**src/rtl/alu_issue_stage.sv**
```systemverilog
// ---------------------------------------------------------------------------
// alu_issue_stage
//
// ID/EX pipeline register on the driving side of the combinational ALU.
// A decoded-register RV32I instruction (word, PC, register read data) is
// accepted through a valid/ready handshake. It is decoded into ALU controls,
// and the operands and controls are registered. They then stay bit-stable
// until the EX stage consumes them.
//
// Handshake semantics (both sides):
//   A transfer happens on a rising edge where valid and ready are both 1.
//   A producer that raises valid keeps its payload until the transfer.
//   Upstream: in_ready = !ex_valid || ex_ready (combinational, no skid buffer),
//     and an accept is in_valid && in_ready && !flush.
//   Downstream: ex_valid and all payload outputs are registered. They are held
//     bit-stable while ex_valid && !ex_ready.
//   flush drops both the held and the incoming instruction. rst_n overrides
//   flush.
//
// Parameters:
//   WIDTH          datapath width of operands and PC (>= 32)
//
// Ports:
//   clk, rst_n     rising-edge clock, synchronous active-low reset
//   in_valid       ID presents a valid instruction
//   in_ready       stage can accept this cycle
//   instr          RV32I instruction word
//   pc             instruction PC
//   rs1_data       register-file read data for rs1
//   rs2_data       register-file read data for rs2
//   flush          kill held and incoming instruction
//   ex_valid       registered ALU outputs are valid
//   ex_ready       EX consumes this cycle
//   in1            ALU operand A
//   rs2_out        ALU operand B (rs2 or immediate)
//   ALUOp_control  ALU operation code
//   funct3         instr[14:12] passed through (branch compare)
//   opcode         instr[6:0] passed through
//   rd             destination register instr[11:7]
//   illegal        held instruction failed decode (meaningful with ex_valid)
// ---------------------------------------------------------------------------
module alu_issue_stage #(
    parameter int WIDTH = 32
) (
    input  logic             clk,
    input  logic             rst_n,
    input  logic             in_valid,
    output logic             in_ready,
    input  logic [31:0]      instr,
    input  logic [WIDTH-1:0] pc,
    input  logic [WIDTH-1:0] rs1_data,
    input  logic [WIDTH-1:0] rs2_data,
    input  logic             flush,
    output logic             ex_valid,
    input  logic             ex_ready,
    output logic [WIDTH-1:0] in1,
    output logic [WIDTH-1:0] rs2_out,
    output logic [3:0]       ALUOp_control,
    output logic [2:0]       funct3,
    output logic [6:0]       opcode,
    output logic [4:0]       rd,
    output logic             illegal
);

    // ALU operation codes
    localparam logic [3:0] ALU_AND  = 4'b0000;
    localparam logic [3:0] ALU_OR   = 4'b0001;
    localparam logic [3:0] ALU_ADD  = 4'b0010;
    localparam logic [3:0] ALU_XOR  = 4'b0011;
    localparam logic [3:0] ALU_SUB  = 4'b0110;
    localparam logic [3:0] ALU_SLT  = 4'b0111;
    localparam logic [3:0] ALU_SLTU = 4'b1000;
    localparam logic [3:0] ALU_SLL  = 4'b1001;
    localparam logic [3:0] ALU_SRL  = 4'b1010;
    localparam logic [3:0] ALU_SRA  = 4'b1011;

    // Major opcodes
    localparam logic [6:0] OPC_OP     = 7'b0110011;
    localparam logic [6:0] OPC_OP_IMM = 7'b0010011;
    localparam logic [6:0] OPC_BRANCH = 7'b1100011;
    localparam logic [6:0] OPC_LOAD   = 7'b0000011;
    localparam logic [6:0] OPC_STORE  = 7'b0100011;
    localparam logic [6:0] OPC_LUI    = 7'b0110111;
    localparam logic [6:0] OPC_AUIPC  = 7'b0010111;

    localparam logic [6:0] F7_BASE = 7'b0000000;
    localparam logic [6:0] F7_ALT  = 7'b0100000;

    // Instruction fields
    logic [6:0] f_opcode;
    logic [2:0] f_funct3;
    logic [6:0] f_funct7;

    assign f_opcode = instr[6:0];
    assign f_funct3 = instr[14:12];
    assign f_funct7 = instr[31:25];

    // Immediates, sign-extended to the datapath width through a signed cast
    logic [WIDTH-1:0] imm_i;
    logic [WIDTH-1:0] imm_s;
    logic [WIDTH-1:0] imm_u;
    logic [WIDTH-1:0] imm_shamt;

    assign imm_i     = WIDTH'($signed(instr[31:20]));
    assign imm_s     = WIDTH'($signed({instr[31:25], instr[11:7]}));
    assign imm_u     = WIDTH'($signed({instr[31:12], 12'b0}));
    assign imm_shamt = WIDTH'(instr[24:20]);

    // Shared funct3 -> ALU op mapping for the base (funct7 = 0) encodings
    function automatic logic [3:0] base_op(input logic [2:0] f3);
        logic [3:0] op;
        case (f3)
            3'b000:  op = ALU_ADD;
            3'b001:  op = ALU_SLL;
            3'b010:  op = ALU_SLT;
            3'b011:  op = ALU_SLTU;
            3'b100:  op = ALU_XOR;
            3'b101:  op = ALU_SRL;
            3'b110:  op = ALU_OR;
            default: op = ALU_AND;
        endcase
        return op;
    endfunction

    // Combinational decode of the incoming instruction
    logic [WIDTH-1:0] dec_in1;
    logic [WIDTH-1:0] dec_rs2;
    logic [3:0]       dec_op;
    logic [4:0]       dec_rd;
    logic             dec_illegal;

    always_comb begin
        dec_in1     = rs1_data;
        dec_rs2     = rs2_data;
        dec_op      = ALU_ADD;
        dec_illegal = 1'b0;

        case (f_opcode)
            OPC_OP: begin
                if (f_funct7 == F7_BASE) begin
                    dec_op = base_op(f_funct3);
                end else if (f_funct7 == F7_ALT && f_funct3 == 3'b000) begin
                    dec_op = ALU_SUB;
                end else if (f_funct7 == F7_ALT && f_funct3 == 3'b101) begin
                    dec_op = ALU_SRA;
                end else begin
                    dec_illegal = 1'b1;
                end
            end
            OPC_OP_IMM: begin
                dec_rs2 = imm_i;
                dec_op  = base_op(f_funct3);
                // Shift-immediates take a 5-bit shamt and use instr[31:25]
                // as a funct7 selector rather than as immediate bits.
                if (f_funct3 == 3'b001) begin
                    dec_rs2 = imm_shamt;
                    if (f_funct7 != F7_BASE) begin
                        dec_illegal = 1'b1;
                    end
                end else if (f_funct3 == 3'b101) begin
                    dec_rs2 = imm_shamt;
                    if (f_funct7 == F7_ALT) begin
                        dec_op = ALU_SRA;
                    end else if (f_funct7 != F7_BASE) begin
                        dec_illegal = 1'b1;
                    end
                end
            end
            OPC_BRANCH: begin
                // Compare is done by subtraction; funct3 picks the condition
                dec_op = ALU_SUB;
                if (f_funct3 == 3'b010 || f_funct3 == 3'b011) begin
                    dec_illegal = 1'b1;
                end
            end
            OPC_LOAD: begin
                dec_rs2 = imm_i;
            end
            OPC_STORE: begin
                dec_rs2 = imm_s;
            end
            OPC_LUI: begin
                dec_in1 = '0;
                dec_rs2 = imm_u;
            end
            OPC_AUIPC: begin
                dec_in1 = pc;
                dec_rs2 = imm_u;
            end
            default: begin
                dec_illegal = 1'b1;
            end
        endcase

        // Illegal instructions present neutral operands; downstream traps
        if (dec_illegal) begin
            dec_op  = ALU_ADD;
            dec_in1 = '0;
            dec_rs2 = '0;
        end
    end

    assign dec_rd = dec_illegal ? 5'd0 : instr[11:7];

    // Handshake
    logic accept;

    assign in_ready = !ex_valid || ex_ready;
    assign accept   = in_valid && in_ready && !flush;

    // Output register. Data registers change only on accept, so they hold
    // across consume, flush and back-pressure.
    always_ff @(posedge clk) begin
        if (!rst_n) begin
            ex_valid      <= 1'b0;
            in1           <= '0;
            rs2_out       <= '0;
            ALUOp_control <= 4'b0000;
            funct3        <= 3'b000;
            opcode        <= 7'b0000000;
            rd            <= 5'd0;
            illegal       <= 1'b0;
        end else if (flush) begin
            ex_valid <= 1'b0;
        end else if (accept) begin
            ex_valid      <= 1'b1;
            in1           <= dec_in1;
            rs2_out       <= dec_rs2;
            ALUOp_control <= dec_op;
            funct3        <= f_funct3;
            opcode        <= f_opcode;
            rd            <= dec_rd;
            illegal       <= dec_illegal;
        end else if (ex_ready) begin
            ex_valid <= 1'b0;
        end
    end

endmodule

```
**config.mk**
```make
export PLATFORM = asap7
export DESIGN_NAME = alu_issue_stage
export DESIGN_NICKNAME = d
export VERILOG_FILES = /design/src/rtl/alu_issue_stage.sv
export SDC_FILE = /design/constraint.sdc
export NUM_CORES = 1
export LEC_CHECK = 0
export BUFFER_PORTS_ARGS = -buffer_cell BUFx2_ASAP7_75t_R
export CAP_MARGIN = 40
export CORE_MARGIN = 1
export CORE_UTILIZATION = 52
export CORNER = BC
export DETAILED_ROUTE_END_ITERATION = 6
export HOLD_SLACK_MARGIN = 8.0
export PLACE_DENSITY = 0.84
export SKIP_CTS_REPAIR_TIMING = 1
export SYNTH_ARGS = -nofsm -noshare
export SYNTH_HDL_FRONTEND = slang
export SYNTH_SLANG_ARGS = --single-unit
export TNS_END_PERCENT = 50
```
**constraint.sdc**
```tcl
# times in ps, capacitances in fF
create_clock -name clk -period 395 [get_ports clk]
set_input_delay 79 -clock clk [delete_from_list [all_inputs] [get_ports clk]]
set_output_delay 79 -clock clk [all_outputs]
set_load 0.5 [all_outputs]
```
After elaboration in Yosys (flattened, before gate mapping)
Index checks and enable logic that the tools add are counted.
- equal/unequal tests: 14
- multiplexer cells: 27
- bitwise logic cells: 2
- reduce and logical (&&, ||, !) cells: 16
- operators by type and width (operator ; count):
    $mux 32 ; 4
    $pmux 32 s4 ; 1
    $pmux 32 s2 ; 1
    $eq 7x6->1 const B ; 4
    $mux 4 ; 7
    $pmux 4 s7 ; 1
    $eq 7x5->1 const B ; 2
    $pmux 4 s3 ; 1
    $mux 1 ; 10
    $eq 3x3->1 const B ; 3
    $eq 7x2->1 const B ; 1
    $eq 7x7->1 const B ; 1
    $logic_not 7->1 ; 1
    $reduce_bool 7->1 ; 1
    $eq 3x2->1 const B ; 2
    $mux 5 ; 1
    $logic_and 1x1->1 ; 4
    $pmux 1 s4 ; 1
    $reduce_or 2->1 ; 2
    $reduce_or 4->1 ; 1
    $eq 3x1->1 const B ; 1
    $logic_not 3->1 ; 1
    $logic_not 1->1 ; 2
    $logic_or 1x1->1 ; 2
    other kinds (3) ; 4
- flip-flop bits (word level): 85
- input port bits: 133
- word-level logic and storage cells: 67

Depth between registers and ports, before layout
Gate-level depths: netlist of the first run.
- depth in word-level cells: 7
- mapped depth: 9

Worst setup path before layout of the first run
No wires, ideal clock.
- path kind: input-to-reg
- start point: input port instr[4]
- end point: register in1[10]
- arrival time: 244.9 ps
- slack: 134.9 ps
- stages: 9
- path buffers: 4
- cell sequence: BUFx2 > INVx1 > OR3x1 > BUFx3 > AO221x2 > NOR3x2 > BUFx12f > BUFx12f > AO32x2
- cells in the longest elaborated chain, start to end: 4
- ends and longest elaborated chain (element ; RTL line ; source):
    start: declaration ; 49 ; input logic [31:0] instr,
    $eq 7x5->1, or another cell as far along ; 138 ; case (f_opcode)
    $reduce_or 4->1 (no source line) ; - ;
    $pmux 1 s4 ; 138 ;
    $mux 32 (*) ; 196 ; if (dec_illegal) begin
    end signal: assignment ; 227 ; in1 <= dec_in1;
    end: declaration ; 56 ; output logic [WIDTH-1:0] in1,
Every way passes the cells marked *; elsewhere a longest branch is shown, timed or not.
A chain may end at the register's enable or synchronous reset.

Final worst setup path of the first run
- start point: input port instr[1]
- end point: register rs2_out[4]
- cells in the longest elaborated chain, start to end: 4
- ends and longest elaborated chain (element ; RTL line ; source):
    $eq 7x5->1, or another cell as far along ; 138 ;
    $reduce_or 4->1 (no source line) or $reduce_or 2->1 (tied branches) ; - ;
    $pmux 1 s4 or $pmux 32 s4 (tied branches) ; 138 ;
    $mux 32 (*) ; 196 ;
    end signal: assignment ; 228 ; rs2_out <= dec_rs2;
    end: declaration ; 57 ; output logic [WIDTH-1:0] rs2_out,
Marks and branches as above.

==> results of run 1 <==
-- cell families after synthesis --
| kind of cell | synth area share [%] |
|---|---|
| compound gates | 32.1 |
| buf+inv | 14.2 |
| flops | 40.8 |
| simple gates | 13.0 |
-- report_power, final --
part	total, W	switching [W]	internal (W)
Combinational	0.0000903	0.0000410	0.0000492
Sequential	0.000331	0.00000152	0.000329
Clock	0.000181	0.000104	0.0000773
-- worst max path at each step --
| stage | to | slack [ps] | from | cells past startpoint |
|---|---|---|---|---|
| after floorplan | in1[10] | 135 | instr[4] | 9 |
| after global placement | rs2_out[4] | 85 | instr[1] | 8 |
| after detailed placement | rs2_out[4] | 83 | instr[1] | 8 |
| after CTS | in1[24] | 138 | instr[29] | 8 |
| after global routing | rs2_out[4] | 116 | instr[1] | 8 |
| final | rs2_out[4] | 120 | instr[1] | 8 |
-- critical path: stages --
cell     delay (ps)
BUFx2            17
NAND2x2          10
OR3x1            21
OR3x1            24
BUFx3            27
AND2x2           53
AO222x2          43
AO32x1           22
-- sequential cells by signal, summed over array words and instances (netlist names) --
name	flops
in1	32
rs2_out	32
opcode	7
rd	5
ALUOp_control	4
funct3	3
ex_valid	1
illegal	1
-- area by class of cell --
type	count	area, sq um
well taps	78	2.27
fillers	618	36.6
repair buffers	224	16.5
clock inverters	1	0.0729
inverters	98	4.30
multi-input cells	245	27.4
clock buffers	13	1.34
flip-flops and latches	85	24.8
-- routing by layer --
metal	wire [um]	share of wire [%]	track usage [%]
M2	524	32	25.0
M3	701	43	20.8
M4	259	16	5.13
M5	133	8.2	6.65
M6	0	0	0
M7	0	0	0
-- stage by stage --
step | instance area, sq um | std cells
floorplan | 60.8 | 475
finish | 76.6 | 744
detailed placement | 75.2 | 730
CTS | 76.6 | 744
global route | 76.6 | 744
global placement | 75.2 | 730
-- synth_stat cells --
cell type  number  area share, %
AO221x2         1           0.26
NAND2x1         1           0.14
AO21x1         37            5.3
AND2x2          9            1.3
INVx1          97            7.0
AOI21x1         2           0.38
AO221x1        23            5.5
BUFx2          38            4.6
OR4x1           4           0.67
INVx2           1          0.096
AO22x1          1           0.22
AND5x2          1           0.48
NOR3x2          1           0.48
OA31x2          1           0.36
AO32x1         40            7.7
OR2x2          10            1.4
BUFx3           4           0.58
BUFx12f         4            1.7
BUFx6f          1           0.24
OR3x1           8            1.2
AOI211x1        1           0.29
DFFHQNx1       85             41
OA211x2        16            3.1
OA21x2          5           0.84
AO32x2         30            6.5
NOR2x1          4           0.58
AND5x1          1           0.19
AO222x2         5            1.4
OR5x1           3           0.58
NAND2x2         1           0.24
OAI21x1         1           0.19
AND4x1          4           0.67
AND3x1         35            5.0
-- placed cells by master (no fill, tap or decap), types with 2 or more instances in the layout --
cell type | synthesis | final
OA211x2 | 16 | 16
NOR2x1 | 4 | 4
OA21x2 | 5 | 5
BUFx3 | 4 | 5
AO221x1 | 23 | 23
BUFx4 | 0 | 9
OR5x1 | 3 | 3
AND4x1 | 4 | 4
AOI21x1 | 2 | 2
BUFx4f | 0 | 3
AO21x1 | 37 | 37
INVx1 | 97 | 97
AO222x2 | 5 | 5
AO32x2 | 30 | 30
BUFx2 | 38 | 219
DFFHQNx1 | 85 | 85
AO32x1 | 40 | 40
AND3x1 | 35 | 35
AND2x2 | 9 | 9
OR2x2 | 10 | 10
OR4x1 | 4 | 4
OR3x1 | 8 | 8
==> results.json, run 1 <==
{
  "status": "finished, final reports clean",
  "dieArea_sq_um": 164,
  "synth_area_sq_um": 60.8,
  "ys_warn_count": 1,
  "ir_drop_uv": 3090,
  "clock.fmax_ghz": 3.64,
  "seq_area_frac_synth_pct": 40.8,
  "boundaryPins": 219,
  "vias": 5604,
  "endpoint_kind": "register",
  "port_buffers": 218,
  "crit_fanout": 36,
  "synthCells": 475,
  "crit_arrival_ps": 320,
  "path_clk_slew_ps": 17,
  "clk_path_buf_depth": 2,
  "required_ps": 440,
  "fin_worst_skew_ps": 2.40,
  "r2r_setup_slack_ps": 164,
  "cp-start-kind": "input port",
  "drt-total-wl_mm": 1.62,
  "grt_pass1_wl_mm": 2.50,
  "cts-root-buf": "BUFx4",
  "r2r_end": "rs2_out[9]",
  "overflow": 0,
  "avgSynthCellArea_sq_um": 0.128,
  "slew_headroom_pct": 57.4,
  "slew_viol_final": 0,
  "finalWorstSetupSlack_ps": 120,
  "synth_seq_cells": 85,
  "min_path_type": "reg -> reg",
  "htreeDepth": 3,
  "min_path_cells": 1,
  "worst_pin_slew_ps": 136,
  "pre_cts_ws_ps": 83.0,
  "die_w_um": 12.8,
  "tritoncts": "done",
  "rows": 39,
  "start_util_pct": 53.7,
  "powerDensity_nw_per_um2": 7860,
  "critical_path_class": "in -> reg",
  "syn_nets": 608,
  "clock_latency_ps": 47,
  "holdCritStartpoint": "illegal",
  "reg2reg_depth": 6,
  "clock_sinks": 85,
  "viasPerCell": 7.53,
  "ys_types": 33,
  "drt-initial-drc-count": 254,
  "holdPathEnd": "illegal",
  "hold_viol": 0,
  "place_congestion": 0.616,
  "fin_crit_sh_pct": 69.5,
  "dr.pass1.iters": 4,
  "diodes": 0,
  "die_y_um": 12.8,
  "fin_crit_ps": 275,
  "cts_buffers": 9,
  "drtAntennaViolNets": 0,
  "holdWs_ps": 41.7,
  "final_nets": 796,
  "drc_errors": 0,
  "core_area_sq_um": 113,
  "postLayoutCoreUtil_pct": 67.7,
  "grt_setup_unrepaired": "no",
  "setup_violations": 0,
  "reg2reg_from": "ex_valid",
  "fin_tns_setup_ps": 0,
  "p_leak_nw": 46.5,
  "hpwl_mm": 1.23,
  "grtUsageTotal_pct": 11.6,
  "syn_to_final_growth_pct": 26.1,
  "max_cap_violations": 0,
  "p_total_w": 0.000602,
  "wl_per_cell_um": 2.17,
  "grt_pass1_vias": 5282,
  "drive_gt1_share_pct": 47.9,
  "grt_max_degree": 85
}
Note: power is estimated with default switching activity, not from simulation.
==> inputs of run 2 (changes only) <==
--- a/config.mk
+++ b/config.mk
@@ -8,11 +8,11 @@
 export BUFFER_PORTS_ARGS = -buffer_cell BUFx2_ASAP7_75t_R
 export CAP_MARGIN = 40
 export CORE_MARGIN = 1
-export CORE_UTILIZATION = 52
+export CORE_UTILIZATION = 44
 export CORNER = BC
 export DETAILED_ROUTE_END_ITERATION = 6
 export HOLD_SLACK_MARGIN = 8.0
-export PLACE_DENSITY = 0.84
+export PLACE_DENSITY = 0.75
 export SKIP_CTS_REPAIR_TIMING = 1
 export SYNTH_ARGS = -nofsm -noshare
 export SYNTH_HDL_FRONTEND = slang
==> constraint.sdc (replaced) <==
# times in ps, capacitances in fF
create_clock -name clk -period 230 [get_ports clk]
set_input_delay 46 -clock clk [delete_from_list [all_inputs] [get_ports clk]]
set_output_delay 46 -clock clk [all_outputs]
set_load 0.5 [all_outputs]
==> run 2 against run 1 <==
Against the previous run: global-route usage shrank 0.60 points; clock-buffer cell count stayed put; hold slack got worse by 30 ps; routed wire length rose by 6.9%; first-iteration DRC count decreased by 11%; sequential cell count unchanged.
==> results.json, run 2 (synthesis results as in run 1) <==
{
  "drtAntennaViolNets": 0,
  "reg2reg_from": "ex_valid",
  "powerDensity_nw_per_um2": 14100,
  "top_regs": "in1 (32), rs2_out (32), opcode (7)",
  "tritoncts": "done",
  "path_clk_slew_ps": 21,
  "fin_worst_skew_ps": 2.88,
  "reg2reg_depth": 6,
  "slew_viol_final": 0,
  "crit_end": "in1[6]",
  "start_util_pct": 44.7,
  "place_inst": 770,
  "layout_common_cells": "BUFx2, INVx1, DFFHQNx1",
  "die_y_um": 13.8,
  "overflow": 0,
  "rows": 43,
  "syn_to_final_growth_pct": 33.1,
  "hpwl_mm": 1.35,
  "setup_violations": 0,
  "status": "finished, final reports clean",
  "fin_crit_ps": 197,
  "cts-root-buf": "BUFx4",
  "dieArea_sq_um": 189,
  "viasPerCell": 7.29,
  "fin_area_sq_um": 80.9,
  "worst_pin_slew_ps": 81.6,
  "mostFrequentLayoutCell": "BUFx2",
  "grtUsageTotal_pct": 11.0,
  "crit_fanout": 26,
  "r2r_end": "in1[6]",
  "clk_path_buf_depth": 2,
  "dpl-instance-area_sq_um": 78.6,
  "drt-initial-drc-count": 225,
  "drt-total-wl_mm": 1.73,
  "startpoint": "ex_valid",
  "dr.pass1.iters": 4,
  "max_cap_violations": 0,
  "ir_drop_uv": 5730,
  "diodes": 0,
  "finalWorstSetupSlack_ps": 33.2,
  "drc_errors": 0,
  "crit_arrival_ps": 237,
  "p_leak_nw": 51.2,
  "wl_per_cell_um": 2.19,
  "drive_gt1_share_pct": 50.6,
  "boundaryPins": 219,
  "fin_crit_sh_pct": 85.6,
  "clock_sinks": 85,
  "min_path_type": "in -> reg",
  "cts_buffers": 9,
  "port_buffers": 218,
  "critical_path_class": "reg -> reg",
  "slew_headroom_pct": 74.5,
  "fillerInstances": 748,
  "htreeDepth": 3,
  "place_congestion": 0.610,
  "endpoint_kind": "register",
  "clock.fmax_ghz": 5.08,
  "required_ps": 270,
  "hold_viol": 0,
  "grt_max_degree": 85,
  "vias": 5752,
  "pre_cts_ws_ps": -4.31,
  "grt_pass1_vias": 5377,
  "clock_latency_ps": 48,
  "fin_cells": 789,
  "final_nets": 831,
  "grt_setup_unrepaired": "no",
  "die_w_um": 13.8,
  "grt_pass1_wl_mm": 2.67,
  "core_area_sq_um": 136,
  "cp-start-kind": "register",
  "r2r_setup_slack_ps": 33
}
==> run 2: cell count changes in the layout (fill, tap and decap cells not counted) <==
| cell | delta |
|---|---|
| INVx5 | +2 |
| BUFx6f | +7 |
| BUFx12 | +3 |
| BUFx4f | -2 |
| BUFx2 | +2 |
| BUFx3 | +25 |
==> run 2: cell type report <==
class | count | area, sq um | area share [%]
Multi-Input combinational cell | 245 | 27.4 | 33.8
Timing Repair Buffer | 259 | 19.9 | 24.6
Inverter | 98 | 4.30 | 5.32
Sequential cell | 85 | 24.8 | 30.7
Clock buffer | 13 | 1.74 | 2.15
Clock inverter | 3 | 0.277 | 0.343
Tap cell | 86 | 2.51 | 3.10
==> run 2: layer usage <==
| layer | up-vias | track usage (%) | wire length, um |
|---|---|---|---|
| M1 | 2188 | - | - |
| M2 | 2917 | 22.8 | 587 |
| M3 | 510 | 20.3 | 766 |
| M4 | 137 | 5.70 | 253 |
| M5 | 0 | 5.58 | 123 |
| M6 | 0 | 0 | 0 |
| M7 | - | 0 | 0 |
==> run 2: through the flow <==
step	total power, W	util, %	TNS (ps)	hold slack, ps
after global routing	0.00117	59.4	0	8.17
after global placement	0.000753	57.8	-97.3	40.7
after CTS	0.00114	59.3	0	7.77
final	0.00114	59.4	0	11.7
after floorplan	0.000677	-	0	39.0
after detailed placement	0.000754	57.8	-153	40.7
==> run 2: report_power, final <==
part	internal, W	leakage [nW]	switching [W]
Sequential	0.000564	14.0	0.00000255
Clock	0.000201	1.67	0.000204
Combinational	0.0000934	35.6	0.0000739
==> run 2: worst min path at each step <==
stage                   from  endpoint  slack, ps  depth (start not counted)
detailed placement   illegal   illegal         41                          1
finish              instr[8]     rd[1]         12                          2
global placement     illegal   illegal         41                          1
global route        instr[8]     rd[1]          8                          2
floorplan            illegal   illegal         39                          1
CTS                 instr[9]     rd[2]          8                          2
==> run 2: worst max-delay path, cell delays in order (launching register included) <==
cell      delay [ps]
DFFHQNx1          43
NOR2x1            15
OR3x1             28
AO221x2           35
NOR3x2            16
BUFx6f            22
AO32x2            24
==> inputs of run 3 (changes only) <==
--- a/config.mk
+++ b/config.mk
@@ -7,11 +7,11 @@
 export LEC_CHECK = 0
 export BUFFER_PORTS_ARGS = -buffer_cell BUFx2_ASAP7_75t_R
 export CAP_MARGIN = 40
-export CORE_MARGIN = 1
+export CORE_MARGIN = 3
 export CORE_UTILIZATION = 44
 export CORNER = BC
 export DETAILED_ROUTE_END_ITERATION = 6
-export HOLD_SLACK_MARGIN = 8.0
+export HOLD_SLACK_MARGIN = 12.0
 export PLACE_DENSITY = 0.75
 export SKIP_CTS_REPAIR_TIMING = 1
 export SYNTH_ARGS = -nofsm -noshare
==> run 3 against run 2 <==
Against the previous run: cell area is 0.65% higher; maximum frequency grew 0.54%; utilization grew 1.8 points; final cell count shrank 0.51%; sequential cell count unchanged; critical path type unchanged; largest cell class unchanged; sequential power about the same; worst setup slack improved by 1.1 ps; hold slack improved by 5.7 ps.
==> results.json, run 3 (synthesis results as in run 1) <==
{
  "die_y_um": 17.8,
  "layout_common_cells": "BUFx2, INVx1, DFFHQNx1",
  "drtAntennaViolNets": 0,
  "viasPerCell": 7.45,
  "syn_to_final_growth_pct": 34.0,
  "path_clk_slew_ps": 20,
  "hold_viol": 0,
  "htreeDepth": 3,
  "dieArea_sq_um": 315,
  "holdPathEnd": "illegal",
  "slew_headroom_pct": 73.1,
  "crit_arrival_ps": 237,
  "hpwl_mm": 1.78,
  "r2r_setup_slack_ps": 34,
  "drive_gt1_share_pct": 50.5,
  "slew_viol_final": 0,
  "reg2reg_from": "ex_valid",
  "dr_wl_m3_um": 853,
  "boundaryPins": 219,
  "drt-total-wl_mm": 2.19,
  "fin_crit_sh_pct": 85.1,
  "cts-root-buf": "BUFx4",
  "start_util_pct": 45.7,
  "grt_setup_unrepaired": "no",
  "overflow": 0,
  "cpLargestDelayFamily": "compound AO/OA/AOI/OAI gates",
  "holdCritStartpoint": "rst_n",
  "diodes": 0,
  "critical_path_class": "reg -> reg",
  "m2_length_um": 673,
  "clock_latency_ps": 48,
  "grt_max_degree": 85,
  "grtUsageTotal_pct": 8.02,
  "required_ps": 271,
  "drc_errors": 0,
  "setup_violations": 0,
  "cts_buffers": 9,
  "clock.fmax_ghz": 5.11,
  "crit_buf_inv": 1,
  "mostFrequentLayoutCell": "BUFx2",
  "powerDensity_nw_per_um2": 14500,
  "min_path_cells": 3,
  "cp_cell_sequence": "NOR2x1, OR3x1, AO221x2, NOR3x2, BUFx6f, AO32x2",
  "p_total_w": 0.00118,
  "place_congestion": 0.557,
  "crit_fanout": 24,
  "dr.pass1.iters": 4,
  "m4_length_um": 411,
  "p_leak_nw": 51.3,
  "min_path_type": "in -> reg",
  "port_buffers": 218,
  "fin_worst_skew_ps": 3.07,
  "endpoint_kind": "register",
  "holdWs_ps": 17.4,
  "max_cap_violations": 0,
  "top_regs": "in1 (32), rs2_out (32), opcode (7)",
  "r2r_end": "in1[28]",
  "tritoncts": "done",
  "cp.depth": 6,
  "die_w_um": 17.8,
  "status": "finished, final reports clean",
  "core_area_sq_um": 133,
  "grt_pass1_vias": 5507,
  "fin_crit_ps": 196,
  "worst_pin_slew_ps": 85.9,
  "clk_path_buf_depth": 2,
  "reg2reg_depth": 6,
  "clock_sinks": 85,
  "cpPeakStageDelay_ps": 43,
  "ir_drop_uv": 4430,
  "rows": 42,
  "cp-start-kind": "register",
  "wl_per_cell_um": 2.79,
  "slowest_stage": "DFFHQNx1",
  "grt_pass1_wl_mm": 3.13,
  "drt-initial-drc-count": 179,
  "vias": 5851,
  "final_nets": 829
}
run 3: cell types whose count changed in the layout (fill, tap and decap cells not counted):
cell          before  now
BUFx12             3    2
BUFx2            221  223
BUFx24             0    1
BUFx3             30   24
BUFx6f             8   10
CKINVDCx5p33       0    2
INVx3              1    0
INVx5              2    1
run 3: where the power goes:
part	total (W)	switching (W)	internal [W]
clock	0.000443	0.000211	0.000232
sequential	0.000567	0.00000264	0.000564
combinational	0.000168	0.0000741	0.0000941
total	0.00118	0.000288	0.000890
run 3: metal layers:
| layer | GRT usage (%) | vias up | share of wire, % |
|---|---|---|---|
| M1 | - | 2184 | - |
| M2 | 14.5 | 3001 | 31 |
| M3 | 13.1 | 512 | 39 |
| M4 | 6.51 | 154 | 19 |
| M5 | 6.01 | 0 | 11 |
| M6 | 0 | 0 | 0 |
| M7 | 0 | - | 0 |
run 3: layout make-up:
| type | instances | area (sq um) |
|---|---|---|
| clock buffer | 13 | 1.94 |
| clock inverter | 3 | 0.744 |
| tap | 84 | 2.45 |
| timing repair buffer | 257 | 19.8 |
| inverter | 98 | 4.30 |
| sequential | 85 | 24.8 |
| fill | 740 | 51.5 |
| multi-input combinational | 245 | 27.4 |
run 3: how the worst max path moves through the flow:
stage	startpoint	endpoint
finish	ex_valid	in1[28]
global route	ex_valid	in1[31]
detailed placement	instr[29]	in1[28]
global placement	instr[29]	in1[26]
CTS	ex_valid	in1[28]
floorplan	instr[4]	rs2_out[31]
run 3: worst register-to-register path: stages, from the launching register on:
cell      delay (ps)
DFFHQNx1          43
NOR2x1            15
OR3x1             29
AO221x2           35
NOR3x2            16
BUFx6f            21
AO32x2            30
run 3: metrics by stage:
stage | cells | instance area, sq um | utilization [%] | setup slack [ps] | TNS (ps)
after floorplan | 475 | 60.8 | - | 2.85 | 0
after global routing | 785 | 81.4 | 61.2 | 30.6 | 0
after CTS | 780 | 81.0 | 61.0 | 37.4 | 0
after detailed placement | 764 | 78.3 | 59.0 | -5.78 | -182
after global placement | 764 | 78.3 | 59.0 | -3.90 | -95.8
final | 785 | 81.4 | 61.2 | 34.3 | 0
